## src/rtl/spi_pkg.sv

```systemverilog
// Shared types and helpers for the SPI transfer sequencer and its FIFOs.
package spi_pkg;

  localparam int SPI_WORD_WIDTH = 8;

  typedef logic [SPI_WORD_WIDTH-1:0] spi_word_t;

  typedef enum logic [1:0] {
    IDLE,
    LAUNCH,
    WAIT_DONE,
    GAP
  } seq_state_t;

  function automatic int FIFO_AW(input int depth);
    return $clog2(depth);
  endfunction

endpackage

```

## src/rtl/spi_sync_fifo.sv

```systemverilog
// Single-clock FIFO with wrap-bit pointers; a push is taken while full when a pop frees the slot.
module spi_sync_fifo
  import spi_pkg::*;
#(
  parameter int WIDTH = 8,
  parameter int DEPTH = 4
) (
  input  logic             clock,
  input  logic             reset,
  input  logic             wr_valid,
  output logic             wr_ready,
  input  logic [WIDTH-1:0] wr_data,
  output logic             rd_valid,
  input  logic             rd_ready,
  output logic [WIDTH-1:0] rd_data,
  output logic             full,
  output logic             empty
);

  localparam int AW = FIFO_AW(DEPTH);

  logic [AW:0]      wr_ptr;
  logic [AW:0]      rd_ptr;
  logic [WIDTH-1:0] mem [DEPTH];
  logic             push;
  logic             pop;

  assign full     = (wr_ptr[AW] != rd_ptr[AW]) && (wr_ptr[AW-1:0] == rd_ptr[AW-1:0]);
  assign empty    = (wr_ptr == rd_ptr);
  assign wr_ready = !full;
  assign rd_valid = !empty;
  assign rd_data  = mem[rd_ptr[AW-1:0]];

  assign pop  = rd_ready && !empty;
  assign push = wr_valid && (!full || pop);

  always_ff @(posedge clock) begin
    if (reset) begin
      wr_ptr <= '0;
      rd_ptr <= '0;
      for (int i = 0; i < DEPTH; i++) begin
        mem[i] <= '0;
      end
    end else begin
      if (push) begin
        mem[wr_ptr[AW-1:0]] <= wr_data;
        wr_ptr              <= wr_ptr + 1'b1;
      end
      if (pop) begin
        rd_ptr <= rd_ptr + 1'b1;
      end
    end
  end

endmodule

```

## src/rtl/spi_transfer_sequencer.sv

```systemverilog
// Buffers host words, launches one SPI master transfer per word with a programmable gap,
// and collects returned words with overflow and end-of-batch interrupt status.
module spi_transfer_sequencer
  import spi_pkg::*;
#(
  parameter int SPI_DATA_WIDTH = 8,
  parameter int FIFO_DEPTH     = 4,
  parameter int GAP_WIDTH      = 8
) (
  input  logic                      i_clock,
  input  logic                      i_reset,
  input  logic                      i_run,
  input  logic                      i_interrupt_enable,
  input  logic [GAP_WIDTH-1:0]      i_gap_cycles,
  input  logic [SPI_DATA_WIDTH-1:0] i_tx_data,
  input  logic                      i_tx_valid,
  output logic                      o_tx_ready,
  output logic [SPI_DATA_WIDTH-1:0] o_rx_data,
  output logic                      o_rx_valid,
  input  logic                      i_rx_ready,
  output logic                      o_rx_overflow,
  input  logic                      i_clear_overflow,
  output logic                      o_busy,
  output logic                      o_irq,
  output logic                      o_master_enable,
  output logic [SPI_DATA_WIDTH-1:0] o_master_data,
  input  logic [SPI_DATA_WIDTH-1:0] i_master_data,
  input  logic                      i_master_done
);

  seq_state_t                state_q;
  seq_state_t                state_d;
  logic [GAP_WIDTH-1:0]      gap_q;
  logic [GAP_WIDTH-1:0]      gap_d;
  logic                      irq_d;

  logic [SPI_DATA_WIDTH-1:0] tx_head;
  logic                      tx_wr_valid;
  logic                      tx_rd_valid;
  logic                      tx_full;
  logic                      tx_empty;
  logic                      tx_pop;

  logic                      rx_wr_ready;
  logic                      rx_rd_valid;
  logic                      rx_full;
  logic                      rx_empty;
  logic                      rx_pop;
  logic                      rx_push;
  logic                      done_seen;
  logic                      overflow_set;

  // A write is refused whenever TX was full before this cycle's pop.
  assign tx_wr_valid = i_tx_valid && !tx_full;
  assign tx_pop      = (state_q == IDLE) && i_run && tx_rd_valid;

  assign done_seen    = (state_q == WAIT_DONE) && i_master_done;
  assign rx_pop       = i_rx_ready && rx_rd_valid;
  assign rx_push      = done_seen && (rx_wr_ready || rx_pop);
  assign overflow_set = done_seen && rx_full && !rx_pop;
  assign o_rx_valid   = !rx_empty;

  spi_sync_fifo #(
    .WIDTH (SPI_DATA_WIDTH),
    .DEPTH (FIFO_DEPTH)
  ) u_tx_fifo (
    .clock    (i_clock),
    .reset    (i_reset),
    .wr_valid (tx_wr_valid),
    .wr_ready (o_tx_ready),
    .wr_data  (i_tx_data),
    .rd_valid (tx_rd_valid),
    .rd_ready (tx_pop),
    .rd_data  (tx_head),
    .full     (tx_full),
    .empty    (tx_empty)
  );

  spi_sync_fifo #(
    .WIDTH (SPI_DATA_WIDTH),
    .DEPTH (FIFO_DEPTH)
  ) u_rx_fifo (
    .clock    (i_clock),
    .reset    (i_reset),
    .wr_valid (rx_push),
    .wr_ready (rx_wr_ready),
    .wr_data  (i_master_data),
    .rd_valid (rx_rd_valid),
    .rd_ready (i_rx_ready),
    .rd_data  (o_rx_data),
    .full     (rx_full),
    .empty    (rx_empty)
  );

  always_comb begin
    state_d = state_q;
    gap_d   = gap_q;
    irq_d   = 1'b0;
    case (state_q)
      IDLE: begin
        if (tx_pop) begin
          state_d = LAUNCH;
        end
      end
      LAUNCH: begin
        state_d = WAIT_DONE;
      end
      WAIT_DONE: begin
        if (i_master_done) begin
          state_d = GAP;
          gap_d   = i_gap_cycles;
          irq_d   = i_interrupt_enable && tx_empty;
        end
      end
      GAP: begin
        if (gap_q == '0) begin
          state_d = IDLE;
        end else begin
          gap_d = gap_q - 1'b1;
        end
      end
      default: begin
        state_d = IDLE;
      end
    endcase
  end

  // Status outputs are registered from the next-state decode so they line up with the state.
  always_ff @(posedge i_clock) begin
    if (i_reset) begin
      state_q         <= IDLE;
      gap_q           <= '0;
      o_master_enable <= 1'b0;
      o_master_data   <= '0;
      o_busy          <= 1'b0;
      o_irq           <= 1'b0;
      o_rx_overflow   <= 1'b0;
    end else begin
      state_q         <= state_d;
      gap_q           <= gap_d;
      o_master_enable <= (state_d == LAUNCH);
      o_busy          <= (state_d != IDLE);
      o_irq           <= irq_d;
      if (tx_pop) begin
        o_master_data <= tx_head;
      end
      if (overflow_set) begin
        o_rx_overflow <= 1'b1;
      end else if (i_clear_overflow) begin
        o_rx_overflow <= 1'b0;
      end
    end
  end

endmodule

```

## config.mk

```make
export PLATFORM = asap7
export DESIGN_NAME = spi_transfer_sequencer
export DESIGN_NICKNAME = d
export VERILOG_FILES = /design/src/rtl/spi_pkg.sv /design/src/rtl/spi_sync_fifo.sv /design/src/rtl/spi_transfer_sequencer.sv
export SDC_FILE = /design/constraint.sdc
export NUM_CORES = 1
export LEC_CHECK = 0
export BUFFER_PORTS_ARGS = -buffer_cell BUFx2_ASAP7_75t_R
export CORE_MARGIN = 2
export CORE_UTILIZATION = 60
export CORNER = BC
export DETAILED_ROUTE_END_ITERATION = 8
export PLACE_DENSITY = 0.89
export RECOVER_POWER = 50
export SYNTH_ARGS = -nofsm -noshare
export SYNTH_HDL_FRONTEND = slang
export SYNTH_SLANG_ARGS = --single-unit
```

## constraint.sdc

```tcl
# times in ps, capacitances in fF
create_clock -name i_clock -period 232 [get_ports i_clock]
set_clock_uncertainty 5 [all_clocks]
set_input_delay 34.8 -clock i_clock [delete_from_list [all_inputs] [get_ports i_clock]]
set_output_delay 34.8 -clock i_clock [all_outputs]
set_load 1 [all_outputs]
```

==> flow_summary.rst, run 1 <==
.. list-table::
   :header-rows: 1

   * - Metric
     - Value
   * - Arr. time, crit path
     - 186 ps
   * - Number of detailed-routing iterations run before antenna repair
     - 4
   * - # nets final
     - 681
   * - Width of the die
     - 15.2 µm
   * - # fillers
     - 600
   * - Register area
     - 29.2 µm²
   * - Vias per std cell
     - 7.54
   * - Clk Latency, worst-skew pair
     - 49 ps
   * - Power per cell area
     - 17,200 nW/µm²
   * - Max incr delay on CP
     - 53 ps
   * - Routed Wire Length
     - 1480 µm
   * - Largest net degree at the start of global routing
     - 49
   * - Crit Reg-Reg Endpoint
     - u_rx_fifo.mem[3][0]
   * - Inserted Clock Buffers
     - 9
   * - Remaining design rule violation count
     - 0
   * - Worst-case setup margin in the final layout
     - 5.97 ps
   * - Yosys reg bits
     - 100
   * - Setup slack of the worst register-to-register path
     - 14 ps
   * - Global router's overall resource usage
     - 0.0753
   * - Area of the die
     - 231 µm²
   * - Headroom to the max-slew limit
     - 0.733
   * - Clock transition at path regs
     - 20 ps
   * - Worst ir drop on vdd
     - 9.51 mV
   * - Setup repair after global routing missed its margin
     - false
   * - Count of maximum capacitance violations
     - 0
   * - Post-synthesis share of cell area spent on and, or, nand and nor gates
     - 0.238
   * - Top_reg_cell synth
     - DFFHQNx1_ASAP7_75t_R
   * - Time the final worst path needs with I/O delays and setup
     - 226 ps
   * - Post-route cell area
     - 83.1 µm²
   * - Length of routed wiring on M2
     - 501 µm
   * - Slowest cell on crit path
     - DFFHQNx2_ASAP7_75t_R
   * - Syn Std Cell Area
     - 75.3 µm²
   * - Placed wire-length estimate after detailed placement
     - 1060 µm
   * - Starting Density
     - 0.627
   * - Number of sinks driven by the clock tree
     - 100
   * - Deepest clock path buffer count
     - 2
   * - Height of the chip
     - 15.2 µm
   * - Number of cells on the worst hold path
     - 3
   * - Type of the worst setup path
     - flop to output pin
   * - Critical R2R Launch
     - u_rx_fifo.wr_ptr[2]
   * - Post-Synthesis Cells
     - 584
   * - Count of non-filler cells in the finished layout
     - 732
   * - Fmax achieved
     - 4.42 GHz
   * - Leakage power
     - 0.0548 µW
   * - Worst slack, placed
     - 27.8 ps
   * - Post-synthesis net count
     - 616
   * - WL/cell
     - 2.02 µm
   * - Final period utilization
     - 0.974
   * - Share of final-layout standard cells stronger than drive strength 1
     - 0.360
   * - R2R depth
     - 4
   * - Xor/xnor cell area share of the yosys netlist
     - 0.0302
   * - Count of boundary I/O pins
     - 54
   * - CTS tree
     - built
   * - Kind of capture point of the worst setup path
     - output pin
   * - Area used by multi-input combinational logic
     - 39.3 µm²
   * - First DRT Iteration DRCs
     - 191
   * - Length of routed M3 wiring
     - 759 µm
   * - Portion of the post-synthesis area used by sequential elements
     - 0.387
   * - Gp weighted congestion
     - 0.542
   * - Min-delay src
     - i_tx_valid
   * - Count of buffers from port buffering
     - 53
   * - P&R area growth vs syn
     - 10.4%
   * - Cell chain of the critical path
     - BUFx12f -> NAND2x1 -> OA211x2 -> AO21x1 -> BUFx2
   * - Avg Inst Size Synth
     - 0.129 µm²
   * - Number of distinct library cells after synthesis
     - 39
   * - Placement Rows
     - 40
   * - Final global-route overflow total
     - 0
   * - Final slew viol count
     - 0
   * - Status
     - completed
   * - Highest net fanout along the worst path
     - 8
   * - Critical Path Source Type
     - flop
   * - Hold Path Sink
     - u_tx_fifo.wr_ptr[0]
   * - Number of placed instances, taps included
     - 689
   * - Fraction of synthesis flops using an asynchronous set or reset pin
     - 0
   * - Root buffer cell
     - BUFx4_ASAP7_75t_R
   * - TNS Setup
     - 0 ps
   * - Post-synthesis compound-gate area fraction
     - 0.255
   * - Vias in the first global route
     - 4,960
   * - Tightest Pin Transition
     - 85.4 ps
   * - WHS
     - 3.65 ps
   * - Number of levels the H-tree was split into
     - 3
   * - Combinational family with the most area after synthesis
     - compound AO/OA/AOI/OAI gates
   * - Warnings from Yosys
     - 1
   * - Type of the most critical hold path
     - primary input to flop
   * - Wire length of the first global-routing pass
     - 2320 µm
   * - Placeable core region
     - 120 µm²
   * - Number of antenna diodes
     - 0
   * - Share of synthesized cell area in full adder, half adder and majority cells
     - 0
   * - M4 routed WL
     - 154 µm
   * - Total vias in the final route
     - 5,521
   * - Data required time at the worst endpoint
     - 192 ps
   * - Area after detailed placement
     - 79.1 µm²
   * - Number of endpoints failing setup at the final stage
     - 0
   * - Count of nets left with antenna violations after detail routing
     - 0
   * - Count of endpoints failing hold in the final timing report
     - 0
==> what timing repair did <==
action	4_1_cts	5_1_grt
gates cloned	0	2
pin swaps	0	1
hold endpoints to repair	26	0
setup endpoints to repair	9	9
resized for setup	9	7
hold buffers	19	0
setup buffers	3	5
==> how the worst max path moves through the flow <==
stage,startpoint,endpoint,slack (ps),cells after the start
final,flop,o_rx_data[6],6,5
after global routing,flop,o_rx_data[6],0.4,4
after CTS,flop,o_rx_data[6],0.7,5
after detailed placement,u_rx_fifo.wr_ptr[2],u_rx_fifo.mem[3][0],28,4
after global placement,u_rx_fifo.wr_ptr[2],u_rx_fifo.mem[3][0],29,4
after floorplan,u_rx_fifo.rd_ptr[2],u_rx_fifo.mem[3][0],48,5
==> metrics by stage <==
step	utilization	power, µW
floorplan	-	1030
global placement	0.658	1080
detailed placement	0.658	1080
CTS	0.686	1420
global route	0.692	1470
finish	0.692	1430
==> power by group <==
part,leakage [µW],internal [µW],switching (µW)
sequential,0.0166,710,32.9
clock,0.00120,141,217
combinational,0.0370,163,167
==> layout make-up <==
type / count / area share
Tap cell: 80 / 0.0281
Sequential cell: 100 / 0.351
Inverter: 69 / 0.0368
Timing Repair Buffer: 96 / 0.0921
Multi-Input combinational cell: 373 / 0.473
Clock buffer: 11 / 0.0153
Clock inverter: 3 / 0.00316
==> registers in the layout, indices dropped and copies added (netlist names), named ones only <==
name              flops
o_master_enable       1
o_rx_overflow         1
u_tx_fifo.mem        32
o_master_data         8
u_rx_fifo.wr_ptr      3
u_tx_fifo.wr_ptr      3
u_rx_fifo.rd_ptr      3
gap_q                 8
o_irq                 1
u_tx_fifo.rd_ptr      3
u_rx_fifo.mem        32
state_q               2
o_busy                1
==> cell usage after synthesis, types with 3 or more instances <==
master                number  area (µm²)
NAND2x1_ASAP7_75t_R       30        2.62
AO31x2_ASAP7_75t_R         3       0.700
AND2x2_ASAP7_75t_R         6       0.525
INVx1_ASAP7_75t_R         67        2.93
AND3x1_ASAP7_75t_R        32        2.80
DFFHQNx1_ASAP7_75t_R     100        29.2
BUFx3_ASAP7_75t_R         14        1.22
AOI21x1_ASAP7_75t_R        6       0.700
OA31x2_ASAP7_75t_R         4       0.875
XOR2x2_ASAP7_75t_R         5       0.802
OA21x2_ASAP7_75t_R        18        1.84
NOR2x1_ASAP7_75t_R        57        4.99
OR4x1_ASAP7_75t_R         17        1.74
AO32x1_ASAP7_75t_R        15        1.75
OA211x2_ASAP7_75t_R       41        4.78
AO21x1_ASAP7_75t_R        53        4.64
AND5x2_ASAP7_75t_R         3       0.875
BUFx2_ASAP7_75t_R         21        1.53
OR3x1_ASAP7_75t_R         19        1.66
AND4x1_ASAP7_75t_R        14        1.43
AO21x2_ASAP7_75t_R         9       0.919
AO22x2_ASAP7_75t_R        16        2.33
XNOR2x2_ASAP7_75t_R        7        1.12
BUFx6f_ASAP7_75t_R         5       0.729
==> cells in the final DEF, fill, tap and decap left out, types with 2 or more instances in the layout <==
master                count
AND3x1_ASAP7_75t_R       32
OR2x2_ASAP7_75t_R         2
AO21x2_ASAP7_75t_R        9
INVx1_ASAP7_75t_R        66
NAND2x1_ASAP7_75t_R      30
AOI21x1_ASAP7_75t_R       6
AND2x2_ASAP7_75t_R        6
OA31x2_ASAP7_75t_R        4
AO31x2_ASAP7_75t_R        3
BUFx6f_ASAP7_75t_R        3
BUFx4_ASAP7_75t_R         9
DFFHQNx1_ASAP7_75t_R     96
XNOR2x2_ASAP7_75t_R       7
OR5x1_ASAP7_75t_R         2
OA21x2_ASAP7_75t_R       18
AO22x2_ASAP7_75t_R       16
OAI21x1_ASAP7_75t_R       2
BUFx2_ASAP7_75t_R        77
DFFHQNx2_ASAP7_75t_R      4
AO32x1_ASAP7_75t_R       15
OA211x2_ASAP7_75t_R      41
NOR2x1_ASAP7_75t_R       57
AND3x2_ASAP7_75t_R        2
OR4x1_ASAP7_75t_R        18
INVx3_ASAP7_75t_R         2
AND5x2_ASAP7_75t_R        3
INVx2_ASAP7_75t_R         3
OR3x1_ASAP7_75t_R        18
XOR2x2_ASAP7_75t_R        5
AO22x1_ASAP7_75t_R        2
AO21x1_ASAP7_75t_R       53
AND4x1_ASAP7_75t_R       15
BUFx4f_ASAP7_75t_R        2
BUFx3_ASAP7_75t_R        14
==> worst max-delay path: cells and delay by family, from the launching register on <==
| kind | cells | cell delay, ps |
|---|---|---|
| and+or+nand+nor | 1 | 7 |
| AOI/OAI and AO/OA | 2 | 42 |
| buffers and inverters | 2 | 32 |
| DFF | 1 | 53 |
==> routing by layer <==
layer  part of all wire  up-vias  global-route usage
M3                 0.51      373               0.160
M1                    -     2173                   -
M7                    0        -                   0
M5                0.040        0              0.0268
M4                 0.10       50              0.0191
M6                    0        0                   0
M2                 0.34     2925               0.159
==> cell families (layout without fill, tap and decap cells) <==
group	Yosys count	after routing
AO/OA/AOI/OAI	170	170
XOR/XNOR	14	14
buffers and inverters	111	179
flip-flops	100	100
AND/OR/NAND/NOR	189	189
Power figures use the tool's default switching activity.
==> run 2, diff against run 1 <==
- PLACE_DENSITY: 0.89 -> 0.82
==> flow_summary.rst, run 2 (same netlist as run 1, synthesis figures left out) <==
.. list-table::
   :header-rows: 1

   * - Metric
     - Value
   * - Vias in the first global route
     - 4,971
   * - Number of cells on the worst hold path
     - 3
   * - Final standard cell utilization of the core
     - 0.693
   * - Logic pwr share
     - 0.225
   * - Worst-case setup margin in the final layout
     - 6.00 ps
   * - Area used by multi-input combinational logic
     - 39.3 µm²
   * - Number of sinks driven by the clock tree
     - 100
   * - Share of final-layout standard cells stronger than drive strength 1
     - 0.354
   * - Worst slack, placed
     - 14.0 ps
   * - Routed Wire Length
     - 1460 µm
   * - Sw frac
     - 0.306
   * - Width of the die
     - 15.2 µm
   * - Remaining design rule violation count
     - 0
   * - WL/cell
     - 1.99 µm
   * - Placed wire-length estimate after detailed placement
     - 1070 µm
   * - Highest-count cells in the layout ignoring fill and taps
     - DFFHQNx1_ASAP7_75t_R, BUFx2_ASAP7_75t_R, INVx1_ASAP7_75t_R
   * - R2R depth
     - 4
   * - Number of endpoints failing setup at the final stage
     - 0
   * - Count of nets left with antenna violations after detail routing
     - 0
   * - Cell chain of the critical path
     - BUFx10 -> NAND2x1 -> OA211x2 -> AO21x1 -> BUFx2
   * - Data required time at the worst endpoint
     - 192 ps
   * - Count of maximum capacitance violations
     - 0
   * - Clock transition at path regs
     - 23 ps
   * - First DRT Iteration DRCs
     - 159
   * - Power per cell area
     - 17,600 nW/µm²
   * - Final slew viol count
     - 0
   * - Global router's overall resource usage
     - 0.0763
   * - Headroom to the max-slew limit
     - 0.687
   * - Vias per std cell
     - 7.44
   * - Time the final worst path needs with I/O delays and setup
     - 226 ps
   * - Root buffer cell
     - BUFx4_ASAP7_75t_R
   * - Clock network fraction of total power
     - 0.271
   * - P&R area growth vs syn
     - 10.7%
   * - CTS tree
     - built
   * - TNS Setup
     - 0 ps
   * - Tightest Pin Transition
     - 100 ps
   * - Slowest cell on crit path
     - DFFHQNx1_ASAP7_75t_R
   * - Critical Path Source Type
     - flop
   * - Highest net fanout along the worst path
     - 32
   * - Inserted Clock Buffers
     - 9
   * - Fmax achieved
     - 4.42 GHz
   * - Type of the worst setup path
     - flop to output pin
   * - Deepest clock path buffer count
     - 2
   * - Count of buffers from port buffering
     - 53
   * - Top flop regs
     - u_rx_fifo.mem (32), u_tx_fifo.mem (32)
   * - Largest net degree at the start of global routing
     - 36
   * - Final period utilization
     - 0.974
   * - # nets final
     - 679
   * - Status
     - completed
   * - Starting Density
     - 0.627
   * - Worst ir drop on vdd
     - 10.3 mV
   * - Max incr delay on CP
     - 41 ps
   * - Height of the chip
     - 15.2 µm
   * - Most common library cell in the layout ignoring fill and taps
     - DFFHQNx1_ASAP7_75t_R
   * - Arr. time, crit path
     - 186 ps
   * - Kind of capture point of the worst setup path
     - output pin
   * - Number of detailed-routing iterations run before antenna repair
     - 4
   * - Area of the die
     - 231 µm²
   * - Clk Latency, worst-skew pair
     - 51 ps
   * - Final global-route overflow total
     - 0
   * - Gp weighted congestion
     - 0.550
   * - Number of antenna diodes
     - 0
   * - Type of the most critical hold path
     - primary input to flop
   * - WHS
     - 5.41 ps
   * - Number of levels the H-tree was split into
     - 3
   * - # fillers
     - 628
   * - Register area
     - 29.2 µm²
   * - Internal Dissipation
     - 1020 µW
   * - Total vias in the final route
     - 5,443
   * - Count of endpoints failing hold in the final timing report
     - 0
   * - Switching power
     - 448 µW
   * - Leakage power
     - 0.0540 µW
   * - Placement Rows
     - 40
   * - Wire length of the first global-routing pass
     - 2360 µm
   * - Count of boundary I/O pins
     - 54
   * - Fraction of power consumed by sequential logic
     - 0.504
   * - Setup repair after global routing missed its margin
     - true
   * - Placeable core region
     - 120 µm²
## run 2: cell types whose count changed in the layout (fill, tap and decap cells not counted), sizes merged
cell,change
BUF,-3
CKINVDC,+2
INV,+1
## run 2: critical path: cells and delay by family (launching register included)
kind            cells  cell delay, ps
compound gates      2              42
simple gates        1               8
flops               1              41
buf+inv             2              37
## run 2: worst paths after layout
kind / slack (ps) / startpoint / end
worst max register to register: 10 / u_rx_fifo.rd_ptr[2] / u_rx_fifo.mem[0][0]
worst min register to register: 41 / u_tx_fifo.mem[3][0] / u_tx_fifo.mem[3][0]
worst min-delay path: 5 / i_tx_data[7] / u_tx_fifo.mem[3][7]
worst max-delay path: 6 / flop / o_rx_data[3]
## run 2: power by group through the flow
stage          clock network [µW]  registers [µW]  logic, µW
6_report                      397             738        329
5_1_grt                       415             740        345
4_1_cts                       399             738        330
3_5_place_dp                    0             769        314
3_3_place_gp                    0             769        310
2_1_floorplan                   0             757        274
## run 2: final cells by class
| class | count | area share |
|---|---|---|
| timing repair buffer | 94 | 0.0868 |
| sequential | 100 | 0.350 |
| multi-input combinational | 373 | 0.472 |
| inverter | 69 | 0.0366 |
| clock inverter | 6 | 0.0128 |
| clock buffer | 10 | 0.0138 |
| tap | 80 | 0.0280 |
## run 2: timing repair
item | 4_1_cts | 5_1_grt
endpoints found under the hold margin | 27 | 0
endpoints found under the setup margin | 9 | 9
setup buffers | 3 | 1
hold buffers | 20 | 0
gates resized for setup | 6 | 2
## run 2: layer usage
layer,track usage,wire length (µm),vias up
M2,0.168,540,2911
M7,0,0,-
M3,0.158,744,320
M1,-,-,2172
M6,0,0,0
M5,0.0178,38,0
M4,0.0263,133,40
## run 2: stage by stage
| step | instance area (µm²) | instances | total power (µW) |
|---|---|---|---|
| final | 83.3 | 732 | 1460 |
| after global routing | 83.3 | 732 | 1500 |
| after CTS | 83.3 | 731 | 1470 |
| after detailed placement | 79.2 | 692 | 1080 |
| after global placement | 79.2 | 692 | 1080 |
| after floorplan | 75.3 | 584 | 1030 |
==> run 3, diff against run 2 <==
- PLACE_DENSITY: 0.82 -> 0.88
==> flow_summary.rst, run 3 (same netlist as run 1, synthesis figures left out) <==
.. list-table::
   :header-rows: 1

   * - Metric
     - Value
   * - Count of buffers from port buffering
     - 53
   * - Top flop regs
     - u_rx_fifo.mem (32), u_tx_fifo.mem (32)
   * - Routed Wire Length
     - 1510 µm
   * - Type of the worst setup path
     - flop to output pin
   * - Vias in the first global route
     - 5,045
   * - Fmax achieved
     - 4.37 GHz
   * - Type of the most critical hold path
     - primary input to flop
   * - Worst slack, placed
     - 32.6 ps
   * - Area after detailed placement
     - 79.4 µm²
   * - Max incr delay on CP
     - 41 ps
   * - Number of detailed-routing iterations run before antenna repair
     - 4
   * - Width of the die
     - 15.2 µm
   * - Count of maximum capacitance violations
     - 0
   * - Share of final-layout standard cells stronger than drive strength 1
     - 0.362
   * - Most common library cell in the layout ignoring fill and taps
     - DFFHQNx1_ASAP7_75t_R
   * - Time the final worst path needs with I/O delays and setup
     - 229 ps
   * - Number of levels the H-tree was split into
     - 3
   * - Power per cell area
     - 17,300 nW/µm²
   * - Clock transition at path regs
     - 25 ps
   * - Arr. time, crit path
     - 189 ps
   * - Final global-route overflow total
     - 0
   * - Clk Latency, worst-skew pair
     - 51 ps
   * - Slowest cell on crit path
     - DFFHQNx1_ASAP7_75t_R
   * - # nets final
     - 682
   * - Number of endpoints failing setup at the final stage
     - 0
   * - Global router's overall resource usage
     - 0.0791
   * - Root buffer cell
     - BUFx4_ASAP7_75t_R
   * - Largest net degree at the start of global routing
     - 33
   * - M4 routed WL
     - 139 µm
   * - Final slew viol count
     - 0
   * - Headroom to the max-slew limit
     - 0.784
   * - Highest-count cells in the layout ignoring fill and taps
     - DFFHQNx1_ASAP7_75t_R, BUFx2_ASAP7_75t_R, INVx1_ASAP7_75t_R
   * - Length of routed wiring on M2
     - 536 µm
   * - Cell chain of the critical path
     - BUFx10 -> NAND2x1 -> OA211x2 -> AO21x1 -> BUFx2
   * - Deepest clock path buffer count
     - 2
   * - Data required time at the worst endpoint
     - 192 ps
   * - Count of boundary I/O pins
     - 54
   * - Area of the die
     - 231 µm²
   * - Highest net fanout along the worst path
     - 32
   * - Placement Rows
     - 40
   * - Vias per std cell
     - 7.59
   * - Status
     - completed
   * - Remaining design rule violation count
     - 0
   * - Critical Path Source Type
     - flop
   * - Leakage power
     - 0.0541 µW
   * - WL/cell
     - 2.05 µm
   * - Gp weighted congestion
     - 0.556
   * - Final period utilization
     - 0.986
   * - Kind of capture point of the worst setup path
     - output pin
   * - Count of nets left with antenna violations after detail routing
     - 0
   * - Worst-case setup margin in the final layout
     - 3.24 ps
   * - Inserted Clock Buffers
     - 9
   * - TNS Setup
     - 0 ps
   * - Placeable core region
     - 120 µm²
   * - First DRT Iteration DRCs
     - 175
   * - Number of antenna diodes
     - 0
   * - Worst ir drop on vdd
     - 9.47 mV
   * - Setup repair after global routing missed its margin
     - false
   * - CTS tree
     - built
   * - P&R area growth vs syn
     - 11.2%
   * - Wire length of the first global-routing pass
     - 2410 µm
   * - Number of sinks driven by the clock tree
     - 100
   * - Placed wire-length estimate after detailed placement
     - 1130 µm
   * - Height of the chip
     - 15.2 µm
   * - Setup slack of the worst register-to-register path
     - 14 ps
   * - Starting Density
     - 0.627
   * - Total vias in the final route
     - 5,582
   * - Length of routed M3 wiring
     - 769 µm
   * - Count of endpoints failing hold in the final timing report
     - 0
   * - Tightest Pin Transition
     - 69.1 ps
   * - Post-route cell area
     - 83.7 µm²
run 3: layout make-up:
class	count	area, µm²
Inverter	69	3.05
Sequential cell	100	29.2
Timing Repair Buffer	97	7.48
Multi-Input combinational cell	373	39.4
Clock inverter	6	1.28
Clock buffer	10	0.991
Tap cell	80	2.33
Fill cell	580	36.5
run 3: final timing paths:
check                         to  depth (start not counted)                start
max reg2reg  u_tx_fifo.mem[2][6]                          6  u_tx_fifo.rd_ptr[1]
min          u_tx_fifo.mem[3][4]                          3         i_tx_data[4]
min reg2reg  u_rx_fifo.mem[3][2]                          2  u_rx_fifo.mem[3][2]
max                 o_rx_data[5]                          5                 flop
run 3: where the power goes:
group | switching, µW | internal [µW] | leakage (µW)
clock network | 251 | 123 | 0.00127
logic | 172 | 160 | 0.0363
registers | 27.4 | 710 | 0.0166
total | 451 | 994 | 0.0541
run 3: per-layer routing:
layer / track usage / part of all wire / vias up
M7: 0 / 0 / -
M6: 0 / 0 / 0
M5: 0.0263 / 0.040 / 0
M4: 0.0224 / 0.092 / 48
M3: 0.168 / 0.51 / 353
M2: 0.167 / 0.36 / 3003
M1: - / - / 2178
run 3: metrics by stage:
step	hold slack, ps	power [µW]	utilization	instances
6_report	3.58	1450	0.697	735
5_1_grt	1.82	1480	0.697	735
4_1_cts	2.74	1450	0.697	735
3_5_place_dp	40.3	1080	0.661	693
3_3_place_gp	40.3	1080	0.661	693
2_1_floorplan	29.9	1030	-	584
run 3: what timing repair did:
item                       CTS  global route
setup endpoints to repair    9             9
setup buffers                6             0
hold buffers                20             0
hold endpoints to repair    28             0
pin swaps                    0             0
resized for setup            6             3
run 3: worst max-delay path: cells and delay by family, from the launching register on:
kind	cells	cell delay [ps]
AOI/OAI and AO/OA	2	43
DFF	1	41
buffers and inverters	2	36
and+or+nand+nor	1	8
